$ cat src/rtl/dzcpu_useq_pkg.sv
// dzcpu_useq_pkg: uop field widths, flow-control codes and sequencer FSM states
package dzcpu_useq_pkg;
    localparam int FLOW_W = 4;
    localparam int OP_W   = 5;
    localparam int SEL_W  = 4;
    localparam int UOP_W  = FLOW_W + OP_W + SEL_W;
    localparam logic [FLOW_W-1:0] F_OP         = 4'd0;
    localparam logic [FLOW_W-1:0] F_INC        = 4'd1;
    localparam logic [FLOW_W-1:0] F_EOF        = 4'd2;
    localparam logic [FLOW_W-1:0] F_INC_EOF    = 4'd3;
    localparam logic [FLOW_W-1:0] F_EOF_FU     = 4'd4;
    localparam logic [FLOW_W-1:0] F_INC_EOF_FU = 4'd5;
    localparam logic [FLOW_W-1:0] F_INC_EOF_Z  = 4'd6;
    localparam logic [FLOW_W-1:0] F_INC_EOF_NZ = 4'd7;
    localparam logic [FLOW_W-1:0] F_JCB        = 4'd8;
    typedef enum logic [1:0] {ST_FETCH, ST_DECODE, ST_EXEC} state_t;
endpackage

$ cat src/rtl/dzcpu_useq_flowdec.sv
// dzcpu_useq_flowdec: decodes a uop flow code into issue/pc/flag/eof/jump strobes
//   flow      in  flow-control field of the current uop
//   z         in  datapath zero flag
//   stall     in  suppresses every strobe
//   valid     out uop op/sel issued
//   incpc     out PC += 1
//   fu        out commit ALU flags
//   eof       out last uop of the instruction
//   jump      out load uPC from the CB LUT
//   cond_skip out conditional eof taken, uop not issued
module dzcpu_useq_flowdec
    import dzcpu_useq_pkg::*;
(
    input  logic [FLOW_W-1:0] flow,
    input  logic              z,
    input  logic              stall,
    output logic              valid,
    output logic              incpc,
    output logic              fu,
    output logic              eof,
    output logic              jump,
    output logic              cond_skip
);
    logic skip, jcb;
    assign skip = (flow == F_INC_EOF_Z && z) || (flow == F_INC_EOF_NZ && !z);
    assign jcb  = flow == F_JCB;
    // Unknown codes fall through as plain op: issued, no other strobe.
    assign valid     = !stall && !skip && !jcb;
    assign incpc     = !stall && (flow inside {F_INC, F_INC_EOF, F_INC_EOF_FU, F_INC_EOF_Z, F_INC_EOF_NZ, F_JCB});
    assign fu        = !stall && (flow inside {F_EOF_FU, F_INC_EOF_FU});
    assign eof       = !stall && (skip || (flow inside {F_EOF, F_INC_EOF, F_EOF_FU, F_INC_EOF_FU}));
    assign jump      = !stall && jcb;
    assign cond_skip = !stall && skip;
endmodule

$ cat src/rtl/dzcpu_useq.sv
// dzcpu_useq: dzcpu micro-sequencer; fetch opcode, map through LUTs, step ucode ROM, issue uops
//   iClock/iReset            clock, synchronous active-low reset
//   oFetchReq/iMemValid/iMemData  opcode fetch and CB-byte port
//   oMop/iFlowIdx            main flow LUT;  oCbMop/iCbFlowIdx  CB flow LUT
//   oUpc/iUop                ucode ROM address/data
//   iZeroFlag/iStall         datapath Z flag and busy
//   oUopValid/oOp/oSel/oIncPc/oUpdFlags/oEof  datapath strobes
//   oUcodeErr                sticky watchdog/uPC-wrap abort
module dzcpu_useq
    import dzcpu_useq_pkg::*;
#(
    parameter int UPC_W    = 8,
    parameter int MAX_UOPS = 32
) (
    input  logic             iClock,
    input  logic             iReset,
    output logic             oFetchReq,
    input  logic             iMemValid,
    input  logic [7:0]       iMemData,
    output logic [7:0]       oMop,
    input  logic [7:0]       iFlowIdx,
    output logic [7:0]       oCbMop,
    input  logic [7:0]       iCbFlowIdx,
    output logic [UPC_W-1:0] oUpc,
    input  logic [UOP_W-1:0] iUop,
    input  logic             iZeroFlag,
    input  logic             iStall,
    output logic             oUopValid,
    output logic [OP_W-1:0]  oOp,
    output logic [SEL_W-1:0] oSel,
    output logic             oIncPc,
    output logic             oUpdFlags,
    output logic             oEof,
    output logic             oUcodeErr
);
    localparam int WD_W = $clog2(MAX_UOPS) + 1;
    state_t            state;
    logic [7:0]        ir;
    logic [UPC_W-1:0]  upc;
    logic [WD_W-1:0]   wd;
    logic [FLOW_W-1:0] flow;
    logic ex, hold, d_valid, d_eof, d_jump, d_skip, abort;
    assign flow = iUop[UOP_W-1 -: FLOW_W];
    // Strobes are suppressed in the reset cycle and outside EXEC.
    assign ex   = iReset && state == ST_EXEC;
    // jcb needs the CB byte from memory; until it arrives it behaves like a stall.
    assign hold = iStall || (flow == F_JCB && !iMemValid);
    dzcpu_useq_flowdec u_flowdec (
        .flow(flow), .z(iZeroFlag), .stall(!ex || hold),
        .valid(d_valid), .incpc(oIncPc), .fu(oUpdFlags), .eof(d_eof),
        .jump(d_jump), .cond_skip(d_skip)
    );
    // Abort on the issuing uop that would exceed the budget or step uPC past its top.
    assign abort     = d_valid && !d_eof && (wd == WD_W'(MAX_UOPS - 1) || upc == '1);
    assign oEof      = d_eof || abort;
    assign oUopValid = d_valid;
    assign oOp       = iUop[SEL_W +: OP_W];
    assign oSel      = iUop[SEL_W-1:0];
    assign oFetchReq = iReset && state == ST_FETCH;
    assign oMop      = ir;
    assign oCbMop    = iMemData;
    assign oUpc      = upc;
    always_ff @(posedge iClock) begin
        if (!iReset) begin
            state     <= ST_FETCH;
            upc       <= '0;
            ir        <= '0;
            wd        <= '0;
            oUcodeErr <= 1'b0;
        end else begin
            case (state)
                ST_FETCH: begin
                    if (iMemValid) begin
                        ir    <= iMemData;
                        state <= ST_DECODE;
                    end
                end
                ST_DECODE: begin
                    upc   <= UPC_W'(iFlowIdx);
                    wd    <= '0;
                    state <= ST_EXEC;
                end
                ST_EXEC: begin
                    if (oEof) state <= ST_FETCH;
                    else if (d_jump) upc <= UPC_W'(iCbFlowIdx);
                    else if (!hold) upc <= upc + 1'b1;
                    if (d_valid) wd <= wd + 1'b1;
                    if (abort) oUcodeErr <= 1'b1;
                end
                default: state <= ST_FETCH;
            endcase
        end
    end
endmodule

$ cat config.mk
export PLATFORM = asap7
export DESIGN_NAME = dzcpu_useq
export DESIGN_NICKNAME = d
export VERILOG_FILES = /design/src/rtl/dzcpu_useq_pkg.sv /design/src/rtl/dzcpu_useq_flowdec.sv /design/src/rtl/dzcpu_useq.sv
export SDC_FILE = /design/constraint.sdc
export NUM_CORES = 1
export LEC_CHECK = 0
export BUFFER_PORTS_ARGS = -buffer_cell BUFx3_ASAP7_75t_R
export CELL_PAD_IN_SITES_DETAIL_PLACEMENT = 1
export CELL_PAD_IN_SITES_GLOBAL_PLACEMENT = 1
export CORE_MARGIN = 2.5
export CORE_UTILIZATION = 35
export CORNER = TC
export CTS_BUF_LIST = BUFx4_ASAP7_75t_R BUFx8_ASAP7_75t_R
export CTS_CLUSTER_SIZE = 10
export DETAILED_ROUTE_END_ITERATION = 8
export PLACE_DENSITY_LB_ADDON = 0.1
export SETUP_SLACK_MARGIN = 50.0
export SLEW_MARGIN = 20
export SYNTH_ARGS = -nofsm -noshare
export SYNTH_HDL_FRONTEND = slang
export SYNTH_SLANG_ARGS = --single-unit
$ cat constraint.sdc
# times in ps, capacitances in fF
create_clock -name iClock -period 610 [get_ports iClock]
set_input_delay 30.5 -clock iClock [delete_from_list [all_inputs] [get_ports iClock]]
set_output_delay 30.5 -clock iClock [all_outputs]
set_load 2 [all_outputs]
==> flow_metrics.py, run 1 <==
metrics = {
    "drt": {
        "wl_per_cell_um": 2.15,
        "drt_iter0_markers": 68,
        "ant_nets": 0,
        "num_vias": 2003,
        "wl_m2_um": 265,
        "routed_wl_um": 679,
        "via_per_inst": 6.34,
        "first_pass_iters": 2,
        "m3WireLength_um": 283,
        "route.detailed.drc": 0,
        "m4WireLength_um": 68,
    },
    "placed_design": {
        "dp_cells": 311,
        "dpl.hpwl_um": 558,
        "port_buffers": 62,
        "place_congestion": 0.527,
    },
    "logic_synthesis": {
        "postSynthCellCount": 217,
        "ys_top_cells_by_area": "DFFHQNx1 30%, OA211x2 7.6%, BUFx2 7.5%",
        "synth_cell_types": 30,
        "yosys.area.top_type_share": 0.298,
        "synth_fp_nets": 259,
        "yosys.area.top_type": "DFFHQNx1",
        "synthFlopType": "DFFHQNx1",
        "ys_warn_count": 1,
        "syn_area_um2": 24.5,
        "synth.avg_cell_area_um2": 0.113,
        "async_reset_ff_frac": 0,
        "yosysSeqAreaShare": 0.298,
        "synth-seq-cells": 25,
    },
    "worst_setup_path": {
        "crit_path_max_fanout": 5,
        "critPathKind": "reg -> out",
        "crit_path_end_kind": "output port",
        "start_kind": "flip-flop",
        "cp.arrival_ps": 307,
        "required_ps": 580,
    },
    "clocking": {
        "post-cts-setup-buffers": 0,
        "cts.sinks": 25,
        "clockBufferDepth": 2,
        "cts_hold_buffers": 1,
        "cts_buffers": 3,
        "clkTransAtPathRegs_ps": 30,
        "insertion_delay_ps": 56,
        "post_cts_resized": 0,
        "cts_root_buf": "BUFx4",
        "htreeDepth": 1,
        "cts_tree": "built",
    },
    "timing": {
        "rsz0062_at_grt": "no",
        "maxSlewHeadroom": 0.575,
        "fin_crit_ps": 337,
        "final.period_utilization": 0.553,
        "max_freq_ghz": 2.96,
        "tns_ps": 0,
        "hold_viol": 0,
        "worst-slew-pin-transition_ps": 136,
        "setup_viol": 0,
        "maxSlewViolCount": 0,
        "fin_skew_ps": 2.70,
    },
    "die": {
        "ios": 81,
        "fp.dieW_um": 13.4,
        "die_area_um2": 178,
        "die_h_um": 13.4,
        "num_rows": 30,
        "start_util": 0.363,
        "coreArea_um2": 67.4,
    },
    "global_route": {
        "grtUsageTotal": 0.0451,
        "grt_pass1_wl_um": 1050,
        "grt_overflow_total": 0,
        "grt_pass1_vias": 1945,
        "grt_max_degree": 31,
    },
    "power": {
        "p_switching_w": 0.0000368,
        "power_leakage_nw": 28.2,
        "p_clk_frac": 0.222,
        "ir_worst_vdd_uv": 1190,
        "power.total_w": 0.000119,
        "power_density_mw_per_mm2": 3980,
        "pwr-share-seq": 0.476,
        "p_comb_frac": 0.302,
        "p_int_w": 0.0000821,
        "netSwitchingFraction": 0.309,
    },
    "hold_path": {
        "hp-class": "in -> reg",
    },
    "layout": {
        "drive_gt1_frac": 0.457,
        "nets": 299,
        "fin_cells": 316,
        "syn_to_final_growth_pct": 22.2,
        "final_common_cell": "BUFx3",
        "diodes": 0,
        "final_cell_mix": "62 x BUFx3, 30 x INVx1, 25 x DFFHQNx1",
    },
    "outcome": {
        "status": "finished clean",
    },
    "job": {
        "drv_cap": 0,
    },
}
flip-flops by register name, summed over array words and instances, names as in the netlist:
| name | flops |
|---|---|
| oMop | 8 |
| oUcodeErr | 1 |
| oUpc | 8 |
| state | 2 |
| wd | 6 |
through the flow:
step           setup slack, ps   util  hold WS [ps]  cell area (µm²)
5_1_grt                    263  0.444         0.765             29.9
3_3_place_gp               274  0.437          56.2             29.4
2_1_floorplan              317      -          37.5             24.5
3_5_place_dp               270  0.437          54.8             29.4
6_report                   273  0.444          2.49             29.9
4_1_cts                    271  0.444          1.97             29.9
power by group through the flow:
stage / logic [W] / clock network, W / registers (W)
final: 0.0000360 / 0.0000264 / 0.0000566
after global routing: 0.0000382 / 0.0000282 / 0.0000570
after CTS: 0.0000365 / 0.0000268 / 0.0000567
after detailed placement: 0.0000363 / 0 / 0.0000588
after global placement: 0.0000364 / 0 / 0.0000587
after floorplan: 0.0000269 / 0 / 0.0000578
layout make-up:
type	instances	area [µm²]
Clock inverter	1	0.0875
Timing Repair Buffer	63	5.50
Sequential cell	25	7.29
Inverter	32	1.46
Fill cell	480	37.5
Tap cell	60	1.75
Clock buffer	3	0.306
Multi-Input combinational cell	132	13.5
synth_stat cells (4+ instances only):
cell / n
NAND2x1: 12
BUFx2: 25
AND4x1: 4
INVx1: 30
OAI21x1: 5
OA211x2: 16
OR4x1: 6
AND2x2: 10
OR5x1: 4
OA21x2: 13
NOR2x1: 8
AND3x1: 9
DFFHQNx1: 25
OR3x1: 8
AO21x1: 20
cell families after synthesis:
family	count (synthesis)	synth area share
AOI/OAI and AO/OA	62	0.273
xor gates and xnor gates	4	0.0262
buffers and inverters	60	0.150
DFF	25	0.298
and+or+nand+nor	66	0.253
worst paths after layout:
kind,start,to,slack [ps],cells past startpoint
max,oUpc[2],oEof,273,6
max reg2reg,state[0],oUpc[6],281,6
min reg2reg,oUcodeErr,oUcodeErr,56,1
min,iMemData[7],oMop[7],2,2
layer usage:
| layer | up-vias | track usage | part of all wire |
|---|---|---|---|
| M1 | 805 | - | - |
| M6 | 0 | 0.00103 | 0 |
| M3 | 97 | 0.0807 | 0.42 |
| M4 | 60 | 0.0251 | 0.10 |
| M2 | 1035 | 0.0937 | 0.39 |
| M5 | 6 | 0.0215 | 0.087 |
| M7 | - | 0 | 0 |
critical path, stage by stage, from the launching register on:
cell and delay (ps):
DFFHQNx1 75, OR4x1 55, OA22x2 32, AO21x1 24
OR2x2 28, NAND2x1 15, BUFx3 20
(Power assumes the default switching activity.)
==> run 2, diff against run 1 <==
clock period = 335 ps   (was 610 ps; I/O delays follow)
==> flow_metrics.py, run 2 (synthesis gave the netlist of run 1 again) <==
metrics = {
    "outcome": {
        "status": "finished clean",
    },
    "die": {
        "num_rows": 30,
        "start_util": 0.363,
        "ios": 81,
        "die_h_um": 13.4,
        "fp.dieW_um": 13.4,
        "coreArea_um2": 67.4,
        "die_area_um2": 178,
    },
    "layout": {
        "stdcell_area_um2": 33.4,
        "n_fill_cell": 520,
        "drive_gt1_frac": 0.541,
        "final_cell_mix": "86 x BUFx3, 30 x INVx1, 25 x DFFHQNx1",
        "diodes": 0,
        "final_common_cell": "BUFx3",
        "nets": 337,
        "final_core_util": 0.496,
        "syn_to_final_growth_pct": 36.7,
    },
    "drt": {
        "wl_per_cell_um": 2.05,
        "first_pass_iters": 2,
        "routed_wl_um": 727,
        "via_per_inst": 6.14,
        "drt_iter0_markers": 48,
        "route.detailed.drc": 0,
        "ant_nets": 0,
        "num_vias": 2172,
    },
    "job": {
        "drv_cap": 0,
    },
    "clocking": {
        "cts_buffers": 3,
        "clkTransAtPathRegs_ps": 29,
        "clockBufferDepth": 2,
        "insertion_delay_ps": 55,
        "cts_tree": "built",
        "cts.sinks": 25,
        "cts_root_buf": "BUFx4",
        "htreeDepth": 1,
    },
    "worst_setup_path": {
        "cp_slowest_stage_delay_ps": 59,
        "worstPathCellList": "OR5x1 -> OA22x2 -> AO21x1 -> OR2x2 -> NAND2x1 -> BUFx3",
        "crit_path_end_kind": "output port",
        "crit_family": "simple AND/OR/NAND/NOR gates",
        "crit_path_max_fanout": 3,
        "reg2reg_to": "oUpc[2]",
        "critPathKind": "reg -> out",
        "required_ps": 318,
        "reg2reg_slack_ps": 44,
        "worstReg2RegStart": "state[0]",
        "worstRegToRegCells": 7,
        "cp.arrival_ps": 282,
        "cp_num_buf_inv": 1,
        "start_kind": "flip-flop",
        "slowest_stage": "DFFHQNx1",
        "cp_num_cells": 6,
    },
    "timing": {
        "final.period_utilization": 0.893,
        "maxSlewViolCount": 0,
        "rsz0062_at_grt": "yes",
        "fin_skew_ps": 3.12,
        "fin_crit_ps": 299,
        "max_freq_ghz": 3.34,
        "whs_ps": 1.50,
        "worst-slew-pin-transition_ps": 138,
        "tns_ps": 0,
        "maxSlewHeadroom": 0.567,
        "setup_viol": 0,
        "hold_viol": 0,
    },
    "hold_path": {
        "hold-path-cell-count": 3,
        "worstHoldEndpoint": "oUpc[2]",
        "min_from": "iFlowIdx[2]",
        "hp-class": "in -> reg",
    },
    "placed_design": {
        "dpl.hpwl_um": 555,
        "port_buffers": 62,
        "place_congestion": 0.520,
        "placed_area_um2": 30.4,
    },
    "global_route": {
        "grt_pass1_wl_um": 1120,
        "grtUsageTotal": 0.0483,
        "grt_max_degree": 30,
        "grt_overflow_total": 0,
        "grt_pass1_vias": 2132,
    },
    "power": {
        "ir_worst_vdd_uv": 2010,
        "power.total_w": 0.000230,
        "power_density_mw_per_mm2": 6870,
        "power_leakage_nw": 34.2,
    },
}
run 2: cell types whose count changed in the layout (fill, tap and decap cells not counted), sizes merged:
cell	change
BUF	+38
run 2: worst min-delay path: stages:
cell    delay (ps)
BUFx3           14
OA21x2          24
AO31x2          20
run 2: power breakdown:
part / total [W] / internal (W) / switching [W]
registers: 0.000100 / 0.0000960 / 0.00000441
clock network: 0.0000483 / 0.0000179 / 0.0000304
logic: 0.0000810 / 0.0000449 / 0.0000360
run 2: how the worst max path moves through the flow:
stage           from       to  slack [ps]
6_report       wd[4]     oEof          36
5_1_grt        wd[4]     oEof          28
4_1_cts        wd[3]     oEof          33
3_5_place_dp   wd[2]  oUpc[6]          27
3_3_place_gp   wd[3]  oUpc[6]          32
2_1_floorplan  wd[0]  oUpc[6]          44
run 2: metal layers:
| metal | wire length [µm] | part of all wire | track usage | vias up |
|---|---|---|---|---|
| M1 | - | - | - | 881 |
| M2 | 298 | 0.41 | 0.106 | 1137 |
| M3 | 319 | 0.44 | 0.0886 | 97 |
| M4 | 59 | 0.081 | 0.0200 | 51 |
| M5 | 48 | 0.066 | 0.0208 | 6 |
| M6 | 0 | 0 | 0.00103 | 0 |
| M7 | 0 | 0 | 0 | - |
run 2: what timing repair did:
action,in CTS,in global routing
pin swaps,12,3
endpoints found under the setup margin,9,9
hold buffers,12,0
hold endpoints to repair,11,0
resized for setup,2,4
setup buffers,12,4
run 2: area by class of cell:
cell class	instances	area (µm²)	area share
Clock buffer	3	0.306	0.00916
Clock inverter	1	0.0875	0.00262
Inverter	32	1.46	0.0436
Multi-Input combinational cell	132	13.7	0.411
Sequential cell	25	7.29	0.218
Tap cell	60	1.75	0.0523
Timing Repair Buffer	101	8.81	0.263
run 2: stage by stage:
stage / setup WS (ps) / cells
floorplan: 43.6 / 217
global placement: 31.6 / 322
detailed placement: 27.5 / 322
CTS: 32.8 / 350
global route: 27.5 / 354
finish: 36.0 / 354
